This run uses the ASAP7 PDK with modified .lib files. The gates' delay, capacitance and power values were changed, so the results differ from those of the original ASAP7. The other PDK files (.lef, .gds, wire RC) are unchanged.

File: src/rtl/bin_to_bcd_if.sv
// Start/busy/done handshake bundle for the binary-to-BCD converter.
// master drives start/bin; slave returns status and result.
interface bin_to_bcd_if #(
    parameter int BIN_W  = 8,
    parameter int DIGITS = 2
);
    logic                  start;
    logic [BIN_W-1:0]      bin;
    logic                  busy;
    logic                  done;
    logic [4*DIGITS-1:0]   bcd;
    logic                  ovf;

    modport master (
        output start, bin,
        input  busy, done, bcd, ovf
    );

    modport slave (
        input  start, bin,
        output busy, done, bcd, ovf
    );
endinterface

File: src/rtl/bin_to_bcd.sv
// Sequential binary to packed BCD converter (double dabble, 1 bit/clk).
// Optional macro BCD_SAT_EN: saturate bcd to all 9s on overflow.
module bin_to_bcd #(
    parameter int BIN_W  = 8,
    parameter int DIGITS = 2
) (
    input  logic         clk,
    input  logic         rst_n,
    bin_to_bcd_if.slave  bus
);
    function automatic int dig_cnt(input int w);
        logic [63:0] v;
        int          d;
        v = (64'd1 << w) - 64'd1;
        d = 0;
        do begin
            v = v / 64'd10;
            d++;
        end while (v != 64'd0);
        return d;
    endfunction

    localparam int DIG_INT = dig_cnt(BIN_W);
    localparam int ACC_W   = 4 * DIG_INT;
    localparam int OUT_W   = 4 * DIGITS;
    localparam int FW      = (ACC_W > OUT_W) ? ACC_W : OUT_W;
    localparam int CNT_W   = $clog2(BIN_W + 1);
    localparam logic [CNT_W-1:0] CNT_LAST = CNT_W'(BIN_W - 1);

    typedef enum logic [1:0] {
        IDLE,
        CONV,
        DONE
    } state_t;

    state_t             state;
    logic [ACC_W-1:0]   acc;
    logic [BIN_W-1:0]   shreg;
    logic [CNT_W-1:0]   cnt;
    logic               busy_q;
    logic               done_q;
    logic [OUT_W-1:0]   bcd_q;
    logic               ovf_q;

    logic [ACC_W-1:0]       acc_adj;
    logic [ACC_W+BIN_W-1:0] shifted;
    logic [ACC_W-1:0]       acc_next;
    logic [FW-1:0]          full_next;
    logic                   ovf_next;
    logic [OUT_W-1:0]       bcd_next;

    always_comb begin
        acc_adj = acc;
        for (int i = 0; i < DIG_INT; i++) begin
            if (acc[4*i +: 4] >= 4'd5)
                acc_adj[4*i +: 4] = acc[4*i +: 4] + 4'd3;
        end
        shifted   = {acc_adj, shreg} << 1;
        acc_next  = shifted[ACC_W+BIN_W-1:BIN_W];
        full_next = FW'(acc_next);
        // Any nonzero digit above the presented ones means overflow.
        ovf_next  = (full_next >> OUT_W) != '0;
`ifdef BCD_SAT_EN
        bcd_next  = ovf_next ? {DIGITS{4'h9}}
                             : full_next[OUT_W-1:0];
`else
        bcd_next  = full_next[OUT_W-1:0];
`endif
    end

    always_ff @(posedge clk or negedge rst_n) begin
        if (!rst_n) begin
            state  <= IDLE;
            acc    <= '0;
            shreg  <= '0;
            cnt    <= '0;
            busy_q <= 1'b0;
            done_q <= 1'b0;
            bcd_q  <= '0;
            ovf_q  <= 1'b0;
        end else begin
            done_q <= 1'b0;
            unique case (state)
                IDLE, DONE: begin
                    if (bus.start) begin
                        shreg  <= bus.bin;
                        acc    <= '0;
                        cnt    <= '0;
                        busy_q <= 1'b1;
                        state  <= CONV;
                    end else begin
                        busy_q <= 1'b0;
                        state  <= IDLE;
                    end
                end
                CONV: begin
                    {acc, shreg} <= shifted;
                    cnt          <= cnt + 1'b1;
                    if (cnt == CNT_LAST) begin
                        state  <= DONE;
                        busy_q <= 1'b0;
                        done_q <= 1'b1;
                        bcd_q  <= bcd_next;
                        ovf_q  <= ovf_next;
                    end
                end
                default: state <= IDLE;
            endcase
        end
    end

    assign bus.busy = busy_q;
    assign bus.done = done_q;
    assign bus.bcd  = bcd_q;
    assign bus.ovf  = ovf_q;
endmodule
File: src/flat_wrapper.sv
// flat-port wrapper written by rule: the top's interface ports become plain ports
module bin_to_bcd_flat 
#(
    parameter int BIN_W  = 8,
    parameter int DIGITS = 2
)
  (clk, rst_n, bus_start, bus_bin, bus_busy, bus_done, bus_bcd, bus_ovf);
  bin_to_bcd_if #(.BIN_W(BIN_W), .DIGITS(DIGITS)) bus_i ();
  input  logic clk;
  input  logic rst_n;
  input wire logic [$bits(bus_i.start)-1:0] bus_start;
  input wire logic [$bits(bus_i.bin)-1:0] bus_bin;
  output wire logic [$bits(bus_i.busy)-1:0] bus_busy;
  output wire logic [$bits(bus_i.done)-1:0] bus_done;
  output wire logic [$bits(bus_i.bcd)-1:0] bus_bcd;
  output wire logic [$bits(bus_i.ovf)-1:0] bus_ovf;
  assign bus_i.start = bus_start;
  assign bus_i.bin = bus_bin;
  assign bus_busy = bus_i.busy;
  assign bus_done = bus_i.done;
  assign bus_bcd = bus_i.bcd;
  assign bus_ovf = bus_i.ovf;
  bin_to_bcd #(.BIN_W(BIN_W), .DIGITS(DIGITS)) u_core (.clk(clk), .rst_n(rst_n), .bus(bus_i));
endmodule
File: config.mk
export PLATFORM = asap7
export DESIGN_NAME = bin_to_bcd_flat
export DESIGN_NICKNAME = d
export VERILOG_FILES = /design/src/rtl/bin_to_bcd_if.sv /design/src/rtl/bin_to_bcd.sv /design/src/flat_wrapper.sv
export SDC_FILE = /design/constraint.sdc
export NUM_CORES = 1
export LEC_CHECK = 0
export BUFFER_PORTS_ARGS = -buffer_cell BUFx4_ASAP7_75t_R
export CORE_MARGIN = 1.2
export CORE_UTILIZATION = 53
export CORNER = TC
export CTS_CLUSTER_SIZE = 8
export DETAILED_ROUTE_END_ITERATION = 8
export PLACE_DENSITY = 0.76
export SETUP_SLACK_MARGIN = 30.0
export SYNTH_ARGS = -nofsm -noshare
export SYNTH_HDL_FRONTEND = slang
export SYNTH_SLANG_ARGS = --single-unit
export TC_NLDM_LIB_FILES = /design/modified/asap7sc7p5t_AO_RVT_TT_nldm_211120.lib /design/modified/asap7sc7p5t_INVBUF_RVT_TT_nldm_220122.lib /design/modified/asap7sc7p5t_OA_RVT_TT_nldm_211120.lib /design/modified/asap7sc7p5t_SIMPLE_RVT_TT_nldm_211120.lib /design/modified/asap7sc7p5t_SEQ_RVT_TT_nldm_220123.lib
File: constraint.sdc
# times in ps, capacitances in fF
create_clock -name clk -period 190 [get_ports clk]
set_input_delay 47.5 -clock clk [delete_from_list [all_inputs] [get_ports clk]]
set_output_delay 47.5 -clock clk [all_outputs]
set_load 0.5 [all_outputs]
File: asap7_excerpts/config.mk
# Some lines of asap7/config.mk
# The design's config.mk overrides what is set with ?=.
export DONT_USE_CELLS          = *x1p*_ASAP7* *xp*_ASAP7*
export DONT_USE_CELLS          += SDF* ICG*
export PLACE_DENSITY ?= 0.60
export MIN_ROUTING_LAYER       ?= M2
export MIN_CLK_ROUTING_LAYER   ?= M4
export MAX_ROUTING_LAYER       ?= M7
File: asap7_excerpts/tech.lef
# Some lines of asap7/lef/asap7_tech_1x_201209.lef
LAYER M1
  TYPE ROUTING ;
  DIRECTION VERTICAL ;
  PITCH 0.036 ;
  WIDTH 0.018 ;
END M1
LAYER M2
  TYPE ROUTING ;
  DIRECTION HORIZONTAL ;
  WIDTH 0.018 ;
  PITCH 0.045 0.036 ;
END M2
LAYER M3
  TYPE ROUTING ;
  DIRECTION VERTICAL ;
  PITCH 0.036 ;
  WIDTH 0.018 ;
END M3
LAYER M4
  TYPE ROUTING ;
  DIRECTION HORIZONTAL ;
  PITCH 0.048 ;
  WIDTH 0.024 ;
END M4
LAYER M5
  TYPE ROUTING ;
  DIRECTION VERTICAL ;
  PITCH 0.048 ;
  WIDTH 0.024 ;
END M5
LAYER M6
  TYPE ROUTING ;
  DIRECTION HORIZONTAL ;
  PITCH 0.064 ;
  WIDTH 0.032 ;
END M6
LAYER M7
  TYPE ROUTING ;
  DIRECTION VERTICAL ;
  PITCH 0.064 ;
  WIDTH 0.032 ;
  TYPE ROUTING ;
  DIRECTION VERTICAL ;
END M7
# Some lines of asap7/lef/asap7sc7p5t_28_R_1x_220121a.lef
SITE asap7sc7p5t
  CLASS CORE ;
  SIZE 0.054 BY 0.270 ;
END asap7sc7p5t
File: asap7_excerpts/setRC.tcl
# Some lines of asap7/setRC.tcl
# kohm/um and fF/um, for estimates until the routed wires are extracted.
set_layer_rc -layer M2 -resistance 4.62311E-02 -capacitance 1.84542E-01
set_layer_rc -layer M3 -resistance 3.63251E-02 -capacitance 1.53955E-01
set_layer_rc -layer M4 -resistance 2.03083E-02 -capacitance 1.89434E-01
set_layer_rc -layer M5 -resistance 1.93005E-02 -capacitance 1.71593E-01
set_layer_rc -layer M6 -resistance 1.18619E-02 -capacitance 1.76146E-01
set_layer_rc -layer M7 -resistance 1.25311E-02 -capacitance 1.47030E-01
set_wire_rc -signal -resistance 3.23151E-02 -capacitance 1.73323E-01
set_wire_rc -clock -resistance 5.13971E-02 -capacitance 1.44549E-01
File: asap7_excerpts/modified/cells.lib
/* modified .lib (not the original values) */
/* Excerpt of the modified library that the flow read. It holds, for a selection of cell families,
   the type with the most instances after synthesis (run 1). It also covers part of the worst setup
   path after synthesis (run 1). Delay tables are given for some arcs of that path, cut to the rows
   and columns near its slews and loads. Of an arc's conditions, only those that set its delay on
   the path are kept. The other tables are samples, cut to their first index points. All files have
   the units and conditions of the first. Everything else is left out. */
/* /design/modified/asap7sc7p5t_AO_RVT_TT_nldm_211120.lib (modified) */
library (asap7sc7p5t_AO_RVT_TT_nldm_211120) {
  delay_model : table_lookup;
  capacitive_load_unit (1,ff);
  leakage_power_unit : "1pW";
  time_unit : "1ps";
  voltage_unit : "1V";
  nom_voltage : 0.7;
  lu_table_template (delay_template_7x7_x1) {
    variable_1 : input_net_transition;
    variable_2 : total_output_net_capacitance;
  }
  power_lut_template (power_template_7x7_x1) {
    variable_1 : input_transition_time;
    variable_2 : total_output_net_capacitance;
  }
  cell (AO21x1_ASAP7_75t_R) {
    area : 0.08748;
    leakage_power () {
      value : 55.8132;
    }
    pin (Y) {
      direction : output;
      function : "(A1 * A2) + (B)";
      internal_power () {
        related_pin : "B";
        when : "(!A1 * !A2)";
        rise_power (power_template_7x7_x1) {
          index_1 ("5, 10");
          index_2 ("0.72, 1.44");
          values ( \
            "0.0788362, 0.0819983", \
            "0.0755914, 0.0785749" \
          );
        }
      }
    }
    pin (A1) {
      direction : input;
      capacitance : 0.695031;
    }
    pin (A2) {
      direction : input;
      capacitance : 0.712525;
    }
    pin (B) {
      direction : input;
      capacitance : 0.713421;
    }
  }
  cell (AO21x2_ASAP7_75t_R) {
    area : 0.10206;
    pin (Y) {
      direction : output;
      function : "(A1 * A2) + (B)";
      timing () {
        related_pin : "B";
        timing_sense : positive_unate;
        timing_type : combinational;
        when : "(!A1 * A2)";
        cell_rise (delay_template_7x7_x1) {
          index_1 ("5, 10, 20");
          index_2 ("1.44, 2.88, 5.76");
          values ( \
            "15.7891, 19.1005, 25.1395", \
            "17.6219, 20.9492, 26.9685", \
            "20.8996, 24.2003, 30.2534" \
          );
        }
      }
    }
    pin (A1) {
      direction : input;
      capacitance : 0.695424;
    }
    pin (A2) {
      direction : input;
      capacitance : 0.71475;
    }
    pin (B) {
      direction : input;
      capacitance : 0.715558;
    }
  }
}
/* /design/modified/asap7sc7p5t_INVBUF_RVT_TT_nldm_220122.lib (modified) */
library (asap7sc7p5t_INVBUF_RVT_TT_nldm_211120) {
  lu_table_template (delay_template_7x7_x1) {
    variable_1 : input_net_transition;
    variable_2 : total_output_net_capacitance;
  }
  power_lut_template (power_template_7x7_x1) {
    variable_1 : input_transition_time;
    variable_2 : total_output_net_capacitance;
  }
  cell (BUFx2_ASAP7_75t_R) {
    area : 0.0729;
    leakage_power () {
      value : 72.3058;
    }
    pin (Y) {
      direction : output;
      function : "A";
    }
    pin (A) {
      direction : input;
      capacitance : 0.523593;
    }
  }
  cell (BUFx6f_ASAP7_75t_R) {
    area : 0.1458;
    pin (Y) {
      direction : output;
      function : "A";
      timing () {
        related_pin : "A";
        timing_sense : positive_unate;
        timing_type : combinational;
        cell_rise (delay_template_7x7_x1) {
          index_1 ("10, 20");
          index_2 ("5.76, 11.52");
          values ( \
            "16.0109, 19.6307", \
            "18.8124, 22.4171" \
          );
        }
      }
    }
    pin (A) {
      direction : input;
      capacitance : 1.17881;
    }
  }
  cell (INVx1_ASAP7_75t_R) {
    area : 0.04374;
    leakage_power () {
      value : 24.5562;
    }
    pin (Y) {
      direction : output;
      function : "!A";
      internal_power () {
        related_pin : "A";
        rise_power (power_template_7x7_x1) {
          index_1 ("5, 10, 20");
          index_2 ("0.72, 1.44, 2.88");
          values ( \
            "0.139812, 0.143471, 0.145942", \
            "0.133673, 0.137124, 0.138181", \
            "0.13152, 0.133701, 0.138038" \
          );
        }
      }
    }
    pin (A) {
      direction : input;
      capacitance : 0.52074;
    }
  }
  cell (INVx2_ASAP7_75t_R) {
    area : 0.05832;
    pin (Y) {
      direction : output;
      function : "!A";
      timing () {
        related_pin : "A";
        timing_sense : negative_unate;
        timing_type : combinational;
        cell_rise (delay_template_7x7_x1) {
          index_1 ("20, 40");
          index_2 ("1.44, 2.88, 5.76");
          values ( \
            "9.85292, 13.1891, 18.4946", \
            "13.2333, 17.8743, 24.752" \
          );
        }
      }
    }
    pin (A) {
      direction : input;
      capacitance : 1.00196;
    }
  }
}
/* /design/modified/asap7sc7p5t_OA_RVT_TT_nldm_211120.lib (modified) */
library (asap7sc7p5t_OA_RVT_TT_nldm_211120) {
  lu_table_template (delay_template_7x7_x1) {
    variable_1 : input_net_transition;
    variable_2 : total_output_net_capacitance;
  }
  cell (OAI22x1_ASAP7_75t_R) {
    area : 0.1458;
    leakage_power () {
      value : 107.326;
    }
    pin (Y) {
      direction : output;
      function : "(!A1 * !A2) + (!B1 * !B2)";
      timing () {
        related_pin : "A1";
        timing_sense : negative_unate;
        timing_type : combinational;
        cell_rise (delay_template_7x7_x1) {
          index_1 ("5, 10, 20");
          index_2 ("0.72, 1.44, 2.88");
          values ( \
            "9.49817, 12.2172, 17.5263", \
            "10.644, 13.3712, 18.7236", \
            "12.7444, 15.7207, 21.103" \
          );
        }
      }
    }
    pin (A1) {
      direction : input;
      capacitance : 1.1773;
    }
    pin (A2) {
      direction : input;
      capacitance : 1.32902;
    }
    pin (B1) {
      direction : input;
      capacitance : 1.07662;
    }
    pin (B2) {
      direction : input;
      capacitance : 1.23397;
    }
  }
}
/* /design/modified/asap7sc7p5t_SIMPLE_RVT_TT_nldm_211120.lib (modified) */
library (asap7sc7p5t_SIMPLE_RVT_TT_nldm_211120) {
  lu_table_template (delay_template_7x7_x1) {
    variable_1 : input_net_transition;
    variable_2 : total_output_net_capacitance;
  }
  cell (AND2x2_ASAP7_75t_R) {
    area : 0.08748;
    leakage_power () {
      value : 62.9101;
    }
    pin (Y) {
      direction : output;
      function : "(A * B)";
      timing () {
        related_pin : "A";
        timing_sense : positive_unate;
        timing_type : combinational;
        cell_rise (delay_template_7x7_x1) {
          index_1 ("10, 20");
          index_2 ("1.44, 2.88");
          values ( \
            "17.9264, 21.0287", \
            "19.9312, 23.0281" \
          );
        }
      }
    }
    pin (A) {
      direction : input;
      capacitance : 0.550992;
    }
    pin (B) {
      direction : input;
      capacitance : 0.600007;
    }
  }
  cell (NAND2x1_ASAP7_75t_R) {
    area : 0.08748;
    leakage_power () {
      value : 50.1795;
    }
    pin (Y) {
      direction : output;
      function : "(!A) + (!B)";
      timing () {
        related_pin : "A";
        timing_sense : negative_unate;
        timing_type : combinational;
        cell_rise (delay_template_7x7_x1) {
          index_1 ("5, 10");
          index_2 ("0.72, 1.44, 2.88");
          values ( \
            "11.2073, 14.4086, 20.6526", \
            "13.0599, 16.3663, 22.5895" \
          );
        }
      }
    }
    pin (A) {
      direction : input;
      capacitance : 1.01989;
    }
    pin (B) {
      direction : input;
      capacitance : 1.02004;
    }
  }
  cell (NOR2x1_ASAP7_75t_R) {
    area : 0.08748;
    leakage_power () {
      value : 45.9552;
    }
    pin (Y) {
      direction : output;
      function : "(!A * !B)";
      timing () {
        related_pin : "A";
        timing_sense : negative_unate;
        timing_type : combinational;
        cell_rise (delay_template_7x7_x1) {
          index_1 ("5, 10");
          index_2 ("0.72, 1.44");
          values ( \
            "7.31197, 9.52236", \
            "8.49657, 10.7244" \
          );
        }
      }
    }
    pin (A) {
      direction : input;
      capacitance : 1.17159;
    }
    pin (B) {
      direction : input;
      capacitance : 1.1901;
    }
  }
  cell (OR3x1_ASAP7_75t_R) {
    area : 0.08748;
    leakage_power () {
      value : 65.1991;
    }
    pin (Y) {
      direction : output;
      function : "(A) + (B) + (C)";
    }
    pin (A) {
      direction : input;
      capacitance : 0.668405;
    }
    pin (B) {
      direction : input;
      capacitance : 0.62496;
    }
    pin (C) {
      direction : input;
      capacitance : 0.625283;
    }
  }
  cell (OR5x1_ASAP7_75t_R) {
    area : 0.11664;
    pin (Y) {
      direction : output;
      function : "(A) + (B) + (C) + (D) + (E)";
      timing () {
        related_pin : "E";
        timing_sense : positive_unate;
        timing_type : combinational;
        cell_fall (delay_template_7x7_x1) {
          index_1 ("10, 20");
          index_2 ("1.44, 2.88");
          values ( \
            "42.8828, 49.003", \
            "44.4704, 50.5855" \
          );
        }
      }
    }
    pin (A) {
      direction : input;
      capacitance : 0.583827;
    }
    pin (B) {
      direction : input;
      capacitance : 0.530724;
    }
    pin (C) {
      direction : input;
      capacitance : 0.528847;
    }
    pin (D) {
      direction : input;
      capacitance : 0.529559;
    }
    pin (E) {
      direction : input;
      capacitance : 0.571717;
    }
  }
  cell (TIEHIx1_ASAP7_75t_R) {
    area : 0.04374;
    leakage_power () {
      value : 0.491026;
    }
    pin (H) {
      direction : output;
      function : "1";
    }
  }
  cell (XNOR2x2_ASAP7_75t_R) {
    area : 0.16038;
    leakage_power () {
      value : 156.114;
    }
    pin (Y) {
      direction : output;
      function : "(A * B) + (!A * !B)";
      timing () {
        related_pin : "A";
        timing_sense : positive_unate;
        timing_type : combinational;
        when : "B";
        cell_rise (delay_template_7x7_x1) {
          index_1 ("5, 10, 20");
          index_2 ("1.44, 2.88");
          values ( \
            "20.3331, 23.7646", \
            "21.4052, 24.8363", \
            "23.4927, 26.9123" \
          );
        }
      }
    }
    pin (A) {
      direction : input;
      capacitance : 1.06019;
    }
    pin (B) {
      direction : input;
      capacitance : 1.02498;
    }
  }
}
/* /design/modified/asap7sc7p5t_SEQ_RVT_TT_nldm_220123.lib (modified) */
library (asap7sc7p5t_SEQ_RVT_TT_nldm_220123) {
  lu_table_template (delay_template_7x7) {
    variable_1 : input_net_transition;
    variable_2 : total_output_net_capacitance;
  }
  power_lut_template (passive_power_template_7x1) {
    variable_1 : input_transition_time;
  }
  cell (DFFASRHQNx1_ASAP7_75t_R) {
    area : 0.37908;
    leakage_power () {
      value : 248.157;
    }
    pin (QN) {
      direction : output;
      function : "IQN";
      timing () {
        related_pin : "CLK";
        timing_sense : non_unate;
        timing_type : rising_edge;
        cell_fall (delay_template_7x7) {
          index_1 ("5, 10");
          index_2 ("2.88, 5.76");
          values ( \
            "55.1172, 66.1291", \
            "56.5352, 67.5471" \
          );
        }
      }
    }
    pin (CLK) {
      direction : input;
      capacitance : 0.486044;
      internal_power () {
        when : "(!D * !RESETN * !SETN * !QN)";
        rise_power (passive_power_template_7x1) {
          index_1 ("5, 10");
          values ( \
            "0.20026, 0.198081" \
          );
        }
      }
    }
    pin (D) {
      direction : input;
      capacitance : 0.589763;
    }
    pin (RESETN) {
      direction : input;
      capacitance : 0.776779;
    }
    pin (SETN) {
      direction : input;
      capacitance : 1.13342;
    }
    ff (IQN,IQNN) {
      clear : "!SETN";
      clocked_on : "CLK";
      next_state : "!D";
      preset : "!RESETN";
    }
  }
}
Results with the modified .lib:
# The excerpt's cells in the synthesized netlist (run 1)
synth_cells_by_type:
  columns: ["cell", "count", "area_um2"]
  rows:
  - ["DFFASRHQNx1", 37, 14.026]
  - ["INVx1", 33, 1.443]
  - ["AO21x1", 22, 1.925]
  - ["AND2x2", 11, 0.962]
  - ["NAND2x1", 11, 0.962]
  - ["OR3x1", 7, 0.612]
  - ["OAI22x1", 5, 0.729]
  - ["BUFx2", 4, 0.292]
  - ["NOR2x1", 3, 0.262]
  - ["XNOR2x2", 2, 0.321]
  - ["INVx2", 2, 0.117]
  - ["BUFx6f", 1, 0.146]
  - ["OR5x1", 1, 0.117]
  - ["AO21x2", 1, 0.102]
  - ["TIEHIx1", 1, 0.044]
  - ["types not in the excerpt (10)", 44, 4.753]
  - ["total", 185, 26.813]

# Slew, load and delay along the worst setup path after synthesis (run 1)
# OpenSTA, ideal clock, no wires.
synth_path_start:
  path_type: "reg2reg"
  launch_clk_at_ps: 0.0
synth_arcs:
  columns: ["cell", "pins", "edge_in_out", "input_transition_ps", "fanout", "load_fF", "cell_delay_ps"]
  rows:
  - ["DFFASRHQNx1", "CLK -> QN", "rise -> fall", 0.0, 5, 4.09, 58.3]
  - ["OR2x2", "A -> Y", "fall -> fall", 37.6, 3, 1.82, 27.1]
  - ["OR5x1", "E -> Y", "fall -> fall", 11.0, 3, 2.22, 46.4]
  - ["INVx2", "A -> Y", "fall -> rise", 22.7, 2, 1.62, 10.8]
  - ["BUFx6f", "A -> Y", "rise -> rise", 11.8, 10, 9.45, 18.8]
  - ["AND2x2", "A -> Y", "rise -> rise", 15.4, 1, 0.71, 17.4]
  - ["AO21x2", "B -> Y", "rise -> rise", 7.6, 1, 0.59, 14.8]
synth_capture:
  t_arrival_ps: 193.6
  t_required_ps: 174.6
  setup_slack_ps: -19.0

Results with the modified .lib:
==> out/qor.yml, run 1 <==
critPathLaunchType: "flip-flop"
yosys-top-cells-area: "DFFASRHQNx1 (52%), AO21x1 (7.2%), AO32x1 (6.1%), INVx1 (5.4%), AND2x2 (3.6%)"
busiest_layer: "M2"
critPathCapture: "u_core.bus.bcd[5]$_DFFE_PN0P_"
fin_crit_ps: 194
seqPwrFrac_pct: 25.5
tightest_slew_ps: 82.1
syn-cell-area_um2: 26.8
reg2reg_from: "u_core.cnt[0]$_DFFE_PN0P_"
cts_tree: "built"
drive_gt1_share_pct: 38.7
hp-class: "in -> async"
critical_path_arrival_ps: 225
crit_type: "reg -> reg"
gr-usage-m3_pct: 17.1
rsz0062_at_grt: "yes"
core-area_um2: 47.4
stdcell_area_um2: 38.4
endpoint_kind: "flip-flop"
diodes: 0
grt_util_m2_pct: 18.4
p_comb_share_pct: 67.0
netlist.area_leader.share_pct: 52.3
drtPass1Iterations: 4
switching_share_pct: 41.9
yosysTopAreaCell: "DFFASRHQNx1"
peakVddDrop_uv: 7410
ff2ff_setup_slack_ps: -4
dp.cells: 306
avgSynthCellArea_um2: 0.145
dieArea_um2: 90.5
finalCritPeriodShare_pct: 102
place_congestion: 0.528
ant_nets: 0
wl_per_cell_um: 1.67
clock_latency_ps: 44
instances_no_fill: 347
maxCapViolCount: 0
grt_max_degree: 38
startpoint: "u_core.cnt[0]$_DFFE_PN0P_"
post-place-ws_ps: 1.02
syn_inst: 185
cts_buffers: 5
rr_worst_depth: 5
finalWorstSetupSlack_ps: -4.30
ioPinCount: 22
ys_top_cells_by_count: "DFFASRHQNx1 (37), INVx1 (33), AO21x1 (22), AO32x1 (14)"
p_leak_nw: 17.4
power_density_nw_per_um2: 36200
ys.warnings.count: 1
dr.first_iter.drc_count: 51
port_buffers: 21
hold_viol_final: 0
place_area_um2: 33.8
synth_flop_cell: "DFFASRHQNx1"
maxSlewHeadroom_pct: 74.4
clock_sinks: 37
start_util_pct: 56.6
grt_pass1_wl_um: 949
die_y_um: 9.51
ys_seq_area_share_pct: 52.3
crit_path_max_fanout: 9
slew_violations: 0
syn_to_final_growth_pct: 43.1
num_rows: 25
cts_buffer_depth: 2
violations: "setup timing"
setup_viol: 9
fin_skew_ps: 3.60
grt_pass1_vias: 1936
synth-seq-cells: 37
switchingPower_w: 0.000581
avgViaCountPerCell: 6.23
fill_cells: 215
yosysMostFrequentCell: "DFFASRHQNx1"
htreeDepth: 2
dp_hpwl_um: 366
cts.clk_slew.worst_paths_ps: 28
outcome: "finished with violations"
ys_types: 25
grt_use_total_pct: 8.26
async_reset_ff_share_pct: 100
cts-root-buf: "BUFx2"
drc_errors: 0
p_int_w: 0.000807
drt_wl_total_um: 581
cp.required_ps: 221
r2r-end: "u_core.bus.bcd[5]$_DFFE_PN0P_"
num_vias: 2163
fin_nets: 307
die_x_um: 9.51
clockPowerShare_pct: 7.5
grt-ovfl-total: 0
fmax_ghz: 5.15
grt_use_m4_pct: 2.47
area by class of cell:
type	count	area (um^2)	area share [%]
inverter	35	1.71	4.45
multi-input combinational	106	11.2	29.2
tie	37	1.62	4.22
timing repair inverter	1	0.117	0.304
tap	50	1.46	3.80
timing repair buffer	73	7.73	20.1
sequential	37	14.0	36.6
clock inverter	3	0.131	0.342
clock buffer	5	0.365	0.950
metrics by stage:
step	TNS, ps	hold WS, ps	util, %	power [W]
final	-22.2	14.3	81.0	0.00139
after global routing	-43.2	12.0	81.0	0.00144
after CTS	-11.3	15.7	77.2	0.00130
after detailed placement	0	50.4	71.3	0.00108
after global placement	0	50.2	71.3	0.00107
after floorplan	-59.4	30.1	-	0.000892
worst max-delay path: stages, from the launching register on:
cell,delay [ps]
DFFASRHQNx1,53
OR2x2,23
OR5x1,45
BUFx6f,24
NAND2x1,12
OA21x2,20
registers in the layout (all words and copies together) (netlist names):
signal,count
u_core.cnt,4
u_core.bus.busy,1
u_core.bus.done,1
u_core.state,2
u_core.bus.bcd,8
u_core.acc,12
u_core.shreg,8
u_core.bus.ovf,1
layer usage:
metal | wire [um] | share of wire, % | vias up
M1 | - | - | 815
M2 | 200 | 34 | 1162
M3 | 305 | 52 | 167
M4 | 59 | 10 | 19
M5 | 15 | 2.6 | 0
M6 | 0 | 0 | 0
M7 | 0 | 0 | -
power by group through the flow:
stage	Combinational [W]	Sequential (W)	Clock (W)
floorplan	0.000529	0.000363	0
global placement	0.000714	0.000359	0
detailed placement	0.000720	0.000360	0
CTS	0.000837	0.000354	0.000106
global route	0.000970	0.000362	0.000112
finish	0.000929	0.000354	0.000104
kinds of logic after synthesis:
kind of cell              Yosys count  share of synthesized area [%]
AOI/OAI and AO/OA                  60                           23.9
xor gates and xnor gates            2                           1.20
buffers and inverters              43                           8.43
DFF                                37                           52.3
other                               1                          0.163
and+or+nand+nor                    42                           14.0
worst min-delay path by stage:
stage,slack (ps),from,to
2_1_floorplan,30,rst_n,u_core.acc[0]$_DFFE_PN0P_
3_3_place_gp,50,u_core.bus.bcd[3]$_DFFE_PN0P_,u_core.bus.bcd[3]$_DFFE_PN0P_
3_5_place_dp,50,u_core.bus.bcd[3]$_DFFE_PN0P_,u_core.bus.bcd[3]$_DFFE_PN0P_
4_1_cts,16,rst_n,u_core.bus.bcd[7]$_DFFE_PN0P_
5_1_grt,12,rst_n,u_core.bus.bcd[7]$_DFFE_PN0P_
6_report,14,rst_n,u_core.bus.ovf$_DFFE_PN0P_
timing repair:
item	4_1_cts	5_1_grt
gates cloned	3	0
hold buffers	0	0
setup endpoints to repair	46	48
resized for setup	30	10
pin swaps	12	15
setup buffers	15	15
cells in the final DEF, fill, tap and decap left out, types with 7 or more instances in the layout:
cell,count
BUFx3,40
DFFASRHQNx1,37
TIEHIx1,37
INVx1,33
AO21x1,21
AO32x1,14
BUFx6f,13
BUFx4,10
AND2x2,9
BUFx4f,9
NAND2x1,8
AOI21x1,7
OR3x1,7
Note: power is estimated with default switching activity, not from simulation.
==> run 2: changes to the inputs <==
CORE_ASPECT_RATIO = 0.8   (was default)
CORE_MARGIN = 1   (was 1.2)
Results with the modified .lib:
==> run 2 against run 1 <==
Net effect: the run still ends with setup timing unresolved; sequential share of layout area rose by 0.21 points; highest routed layer unchanged; clock skew is 0.71 ps higher; core utilization shrank 3.1 points; critical path type unchanged; clock-buffer cell count increased by 1; wire length down 10%; sequential power is 2% lower; sequential cell count did not move.
==> out/qor.yml, run 2 (same netlist as run 1, synthesis figures left out) <==
outcome: "finished with violations"
violations: "setup timing"
seqCellArea_um2: 14.0  # unchanged
avgViaCountPerCell: 6.18  # -0.84%
cts_tree: "built"
start_util_pct: 54.8  # -1.8 points
fin_nets: 308  # +0.33%
cp.required_ps: 219  # -2 ps
drt_wl_total_um: 523  # -10%
dieArea_um2: 83.2  # -8.0%
core-area_um2: 49.0  # +3.3%
post-place-ws_ps: 2.47  # +1.45 ps
num_rows: 23  # -8.0%
die_y_um: 8.36  # -12%
grt-ovfl-total: 0  # unchanged
hold_viol_final: 0  # unchanged
slew_violations: 0  # unchanged
cts_buffer_depth: 2  # unchanged
grt_use_total_pct: 8.23  # -0.030 points
maxSlewHeadroom_pct: 75.0  # +0.68 points
ff2ff_setup_slack_ps: -0.5  # +4 ps
clock_sinks: 37  # unchanged
ant_nets: 0  # unchanged
crit_path_max_fanout: 8  # -1
switchingPower_w: 0.000569  # -1.9%
dr.first_iter.drc_count: 39  # -24%
critical_path_arrival_ps: 219  # -6 ps
switching_share_pct: 41.0  # -0.86 points
peakVddDrop_uv: 14300  # +93%
crit_family: "simple AND/OR/NAND/NOR gates"
cts_buffers: 5  # unchanged
ioPinCount: 22  # unchanged
finalCritPeriodShare_pct: 100  # -2.0 points
p_leak_nw: 17.2  # -0.90%
grt_pass1_wl_um: 862  # -9.2%
die_x_um: 9.95  # +4.6%
rsz0062_at_grt: "yes"
place_congestion: 0.510  # -3.4%
crit_type: "reg -> reg"
setup_viol: 1  # -8
grt_pass1_vias: 1952  # +0.83%
diodes: 0  # unchanged
largest_reg_flops: 12  # unchanged
power_density_nw_per_um2: 36400  # +0.69%
num_vias: 2120  # -2.0%
endpoint_kind: "flip-flop"
finalWorstSetupSlack_ps: -0.507  # +3.80 ps
htreeDepth: 2  # unchanged
crit_path_cell_trace: "OR2x2 > OR5x1 > BUFx6f > AND2x2 > AOI21x1"
drtPass1Iterations: 4  # unchanged
critPathLaunchType: "flip-flop"
fin_skew_ps: 4.31  # +0.710 ps
seqPwrFrac_pct: 24.9  # -0.6 points
p_int_w: 0.000819  # +1.6%
fill_cells: 237  # +10%
cpPeakStageDelay_ps: 53  # about the same
p_total_w: 0.00139  # +0.12%
fmax_ghz: 5.25  # +2.0%
grt_max_degree: 38  # unchanged
drive_gt1_share_pct: 39.4  # +0.67 points
cp_slowest_cell: "DFFASRHQNx1"
final_cell_mix: "BUFx3 (43), DFFASRHQNx1 (37), TIEHIx1 (37)"
cts-root-buf: "BUFx2"
clock_latency_ps: 44  # about the same
dp_hpwl_um: 354  # -3.1%
largest-register: "u_core.acc"
fin_tns_setup_ps: -0.507  # +21.6 ps
hp-class: "in -> async"
p_comb_share_pct: 66.9  # about the same
maxCapViolCount: 0  # unchanged
clockPowerShare_pct: 8.1  # +0.6 points
cp_num_buf_inv: 1  # unchanged
final_common_cell: "BUFx3"
multiInputGateArea_um2: 11.1  # -0.78%
syn_to_final_growth_pct: 42.2
tightest_slew_ps: 79.9  # -2.18 ps
cts.clk_slew.worst_paths_ps: 29  # about the same
fin_crit_ps: 191  # -3.80 ps
drc_errors: 0  # unchanged
port_buffers: 21  # unchanged
wl_per_cell_um: 1.52  # -8.9%
==> run 2: power by group through the flow <==
stage                     registers [W]  logic [W]  clock network [W]
after floorplan                0.000363   0.000529                  0
after global placement         0.000358   0.000706                  0
after detailed placement       0.000358   0.000711                  0
after CTS                      0.000347   0.000873           0.000114
after global routing           0.000354   0.000963           0.000121
final                          0.000346   0.000930           0.000113
==> run 2: cell type report <==
| type | instances | share of cell area [%] |
|---|---|---|
| Clock buffer | 6 | 1.26 |
| Clock inverter | 1 | 0.115 |
| Inverter | 35 | 4.43 |
| Multi-Input combinational cell | 105 | 29.2 |
| Sequential cell | 37 | 36.8 |
| Tap cell | 46 | 3.52 |
| Tie cell | 37 | 4.24 |
| Timing Repair Buffer | 75 | 20.3 |
| Timing Repair inverter | 1 | 0.229 |
==> run 2: stage by stage <==
stage                     utilization [%]  cells  cell area [um^2]  hold WS (ps)
after floorplan                         -    221              28.9          30.1
final                                77.9    343              38.1          14.4
after detailed placement             68.3    300              33.4          51.2
after global placement               68.3    300              33.4          50.0
after global routing                 77.9    343              38.1          12.3
after CTS                            75.8    333              37.1          15.8
==> run 2: path summary, 6_finish.rpt <==
| check | end | cells after the start | start |
|---|---|---|---|
| hold reg to reg | u_core.acc[6]$_DFFE_PN0P_ | 1 | u_core.acc[6]$_DFFE_PN0P_ |
| min in group clk | u_core.shreg[0]$_DFFE_PN0P_ | 2 | bus_bin[0] |
| setup / recovery | u_core.bus.bcd[2]$_DFFE_PN0P_ | 5 | u_core.cnt[0]$_DFFE_PN0P_ |
| max in group asynchronous | u_core.shreg[1]$_DFFE_PN0P_ | 1 | rst_n |
| setup reg to reg | u_core.bus.bcd[2]$_DFFE_PN0P_ | 5 | u_core.cnt[0]$_DFFE_PN0P_ |
| hold / removal | u_core.acc[9]$_DFFE_PN0P_ | 1 | rst_n |
==> run 2: metal layers <==
metal,wire [um],global-route usage (%)
M7,0,0
M6,0,0
M5,14,2.60
M4,50,2.79
M3,262,16.9
M2,196,18.0
==> run 2: what timing repair did <==
item | CTS | global route
endpoints found under the hold margin | 0 | 0
setup buffers | 23 | 10
cloned | 3 | 0
resized for setup | 33 | 4
pin swaps | 12 | 9
setup endpoints to repair | 46 | 47
hold buffers | 0 | 0
==> run 3: changes to the inputs <==
CORE_UTILIZATION = 60   (was 53)
PLACE_DENSITY = 0.82   (was 0.76)
clock period = 220 ps   (was 190 ps; I/O delays follow)
Results with the modified .lib:
==> run 3 against run 2 <==
Net effect: the flow now finishes without violations; sequential cell count unchanged; first-iteration DRC count increased by 10%; cell area down 10%; via count decreased by 2.0%; combinational power down 32%; sequential share of layout area rose by 4.1 points; fmax shrank 2.7%; clock skew up 0.19 ps; critical path type unchanged; largest cell class unchanged; largest power group unchanged.
==> out/qor.yml, run 3 (same netlist as run 1, synthesis figures left out) <==
crit_path_cell_trace: "OR2x2 > OR5x1 > BUFx6f > NAND2x1 > OA21x2"
critical_path_arrival_ps: 228  # +9 ps
dr.first_iter.drc_count: 43  # +10%
cp.required_ps: 252  # +33 ps
drive_gt1_share_pct: 30.6  # -8.8 points
grt_pass1_vias: 1863  # -4.6%
rr_worst_depth: 5  # unchanged
die_y_um: 7.98  # -4.6%
drtPass1Iterations: 4  # unchanged
grt_max_degree: 38  # unchanged
tightest_slew_ps: 76.2  # -3.68 ps
grt_pass1_wl_um: 823  # -4.5%
dieArea_um2: 75.6  # -9.2%
avgViaCountPerCell: 6.70  # +8.5%
fin_nets: 278  # -9.7%
num_rows: 21  # -8.7%
core-area_um2: 41.9  # -14%
cts.clk_slew.worst_paths_ps: 31  # +2 ps
critPathLaunchType: "flip-flop"
cp_slowest_cell: "DFFASRHQNx1"
endpoint_kind: "flip-flop"
die_x_um: 9.47  # -4.8%
fin_crit_ps: 196  # +5.19 ps
finalCritPeriodShare_pct: 89.0  # -11 points
peakVddDrop_uv: 10400  # -27%
power_density_nw_per_um2: 30500  # -16%
rsz0062_at_grt: "yes"
ff2ff_setup_slack_ps: 24  # +25 ps
maxCapViolCount: 0  # unchanged
hp-class: "in -> async"
grt-ovfl-total: 0  # unchanged
fmax_ghz: 5.11  # -2.7%
dp_hpwl_um: 353  # -0.45%
largest-register: "u_core.acc"
cts_tree: "built"
start_util_pct: 63.9  # +9.2 points
port_buffers: 21  # unchanged
drc_errors: 0  # unchanged
holdBufCountCts: 0  # unchanged
reg2reg_from: "u_core.cnt[0]$_DFFE_PN0P_"
crit_type: "reg -> reg"
crit_path_max_fanout: 9  # +1
hold_viol_final: 0  # unchanged
htreeDepth: 2  # unchanged
ant_nets: 0  # unchanged
wl_per_cell_um: 1.67  # +9.8%
cts-root-buf: "BUFx2"
clock_latency_ps: 46  # +2 ps
p_leak_nw: 14.3  # -17%
maxSlewHeadroom_pct: 76.2  # +1.1 points
cts_buffer_depth: 2  # unchanged
instances_no_fill: 310  # -9.6%
outcome: "finished clean"
fin_skew_ps: 4.50  # +0.188 ps
place_congestion: 0.533  # +4.5%
largest_reg_flops: 12  # unchanged
cpPeakStageDelay_ps: 56  # +3 ps
drt_wl_total_um: 519  # -0.76%
num_vias: 2078  # -2.0%
dp.cells: 285  # -5.0%
syn_to_final_growth_pct: 27.9
slew_violations: 0  # unchanged
diodes: 0  # unchanged
ioPinCount: 22  # unchanged
r2r-end: "u_core.bus.bcd[5]$_DFFE_PN0P_"
cts_buffers: 5  # unchanged
clock_sinks: 37  # unchanged
setup_viol: 0  # -1
final_cell_mix: "DFFASRHQNx1 (37), TIEHIx1 (37), INVx1 (33)"
fin_tns_setup_ps: 0  # +0.507 ps
grt_use_total_pct: 8.74  # +0.51 points
[run 3: changes by cell type in the layout (fill, tap and decap cells not counted), moves of 2 or more]
| cell | delta |
|---|---|
| INVx1 | +2 |
| INVx2 | -3 |
| BUFx6f | -10 |
| AND2x2 | +4 |
| BUFx3 | -21 |
| BUFx4 | +9 |
| BUFx4f | -6 |
| NAND2x1 | +2 |
| NAND2x2 | -2 |
| AND2x4 | -5 |
[run 3: worst max path at each step]
stage | from | endpoint | slack, ps | cells after the start
global route | u_core.state[0]$_DFFE_PN0P_ | u_core.bus.bcd[2]$_DFFE_PN0P_ | 22 | 5
CTS | u_core.state[0]$_DFFE_PN0P_ | u_core.bus.bcd[4]$_DFFE_PN0P_ | 24 | 4
floorplan | u_core.cnt[0]$_DFFE_PN0P_ | u_core.bus.bcd[4]$_DFFE_PN0P_ | 18 | 6
detailed placement | u_core.state[0]$_DFFE_PN0P_ | u_core.cnt[0]$_DFFE_PN0P_ | 10 | 4
finish | u_core.cnt[0]$_DFFE_PN0P_ | u_core.bus.bcd[5]$_DFFE_PN0P_ | 24 | 5
global placement | u_core.state[0]$_DFFE_PN0P_ | u_core.cnt[0]$_DFFE_PN0P_ | 19 | 4
[run 3: report_power, final]
group          switching, W  internal (W)
combinational      0.000315      0.000314
sequential        0.0000739      0.000238
clock             0.0000690     0.0000359
total              0.000458      0.000588
[run 3: worst max-delay path: cells and delay by family (launching register included)]
family	cells	cell delay [ps]
simple gates	3	81
flops	1	56
buf+inv	1	23
compound gates	1	20
[run 3: through the flow]
step | setup WS [ps] | power, W | cell area [um^2] | hold WS (ps) | util (%)
3_5_place_dp | 10.4 | 0.000872 | 31.9 | 51.6 | 76.1
4_1_cts | 23.9 | 0.00101 | 33.5 | 21.9 | 79.8
5_1_grt | 22.5 | 0.00108 | 34.3 | 20.2 | 81.8
2_1_floorplan | 18.5 | 0.000750 | 28.5 | 37.6 | -
6_report | 24.3 | 0.00105 | 34.3 | 21.1 | 81.8
3_3_place_gp | 18.7 | 0.000860 | 31.9 | 50.0 | 76.1
[run 3: final cells by class]
type | instances | area (um^2)
Tap cell | 42 | 1.22
Fill cell | 195 | 7.64
Timing Repair Buffer | 47 | 4.65
Multi-Input combinational cell | 104 | 10.6
Clock inverter | 2 | 0.131
Clock buffer | 6 | 0.481
Inverter | 35 | 1.62
Tie cell | 37 | 1.62
Sequential cell | 37 | 14.0
[run 3: repair_timing]
item	CTS	global route
setup buffers	9	8
setup endpoints to repair	34	36
gates resized for setup	5	5
pin swaps	3	0
[run 3: per-layer routing]
layer,share of wire (%),global-route usage [%],routed length [um],vias to the layer above
M7,0,0,0,-
M6,0,0,0,0
M5,3.3,2.96,17,0
M4,13,3.07,65,21
M3,50,18.1,261,173
M2,34,18.9,174,1130
M1,-,-,-,754
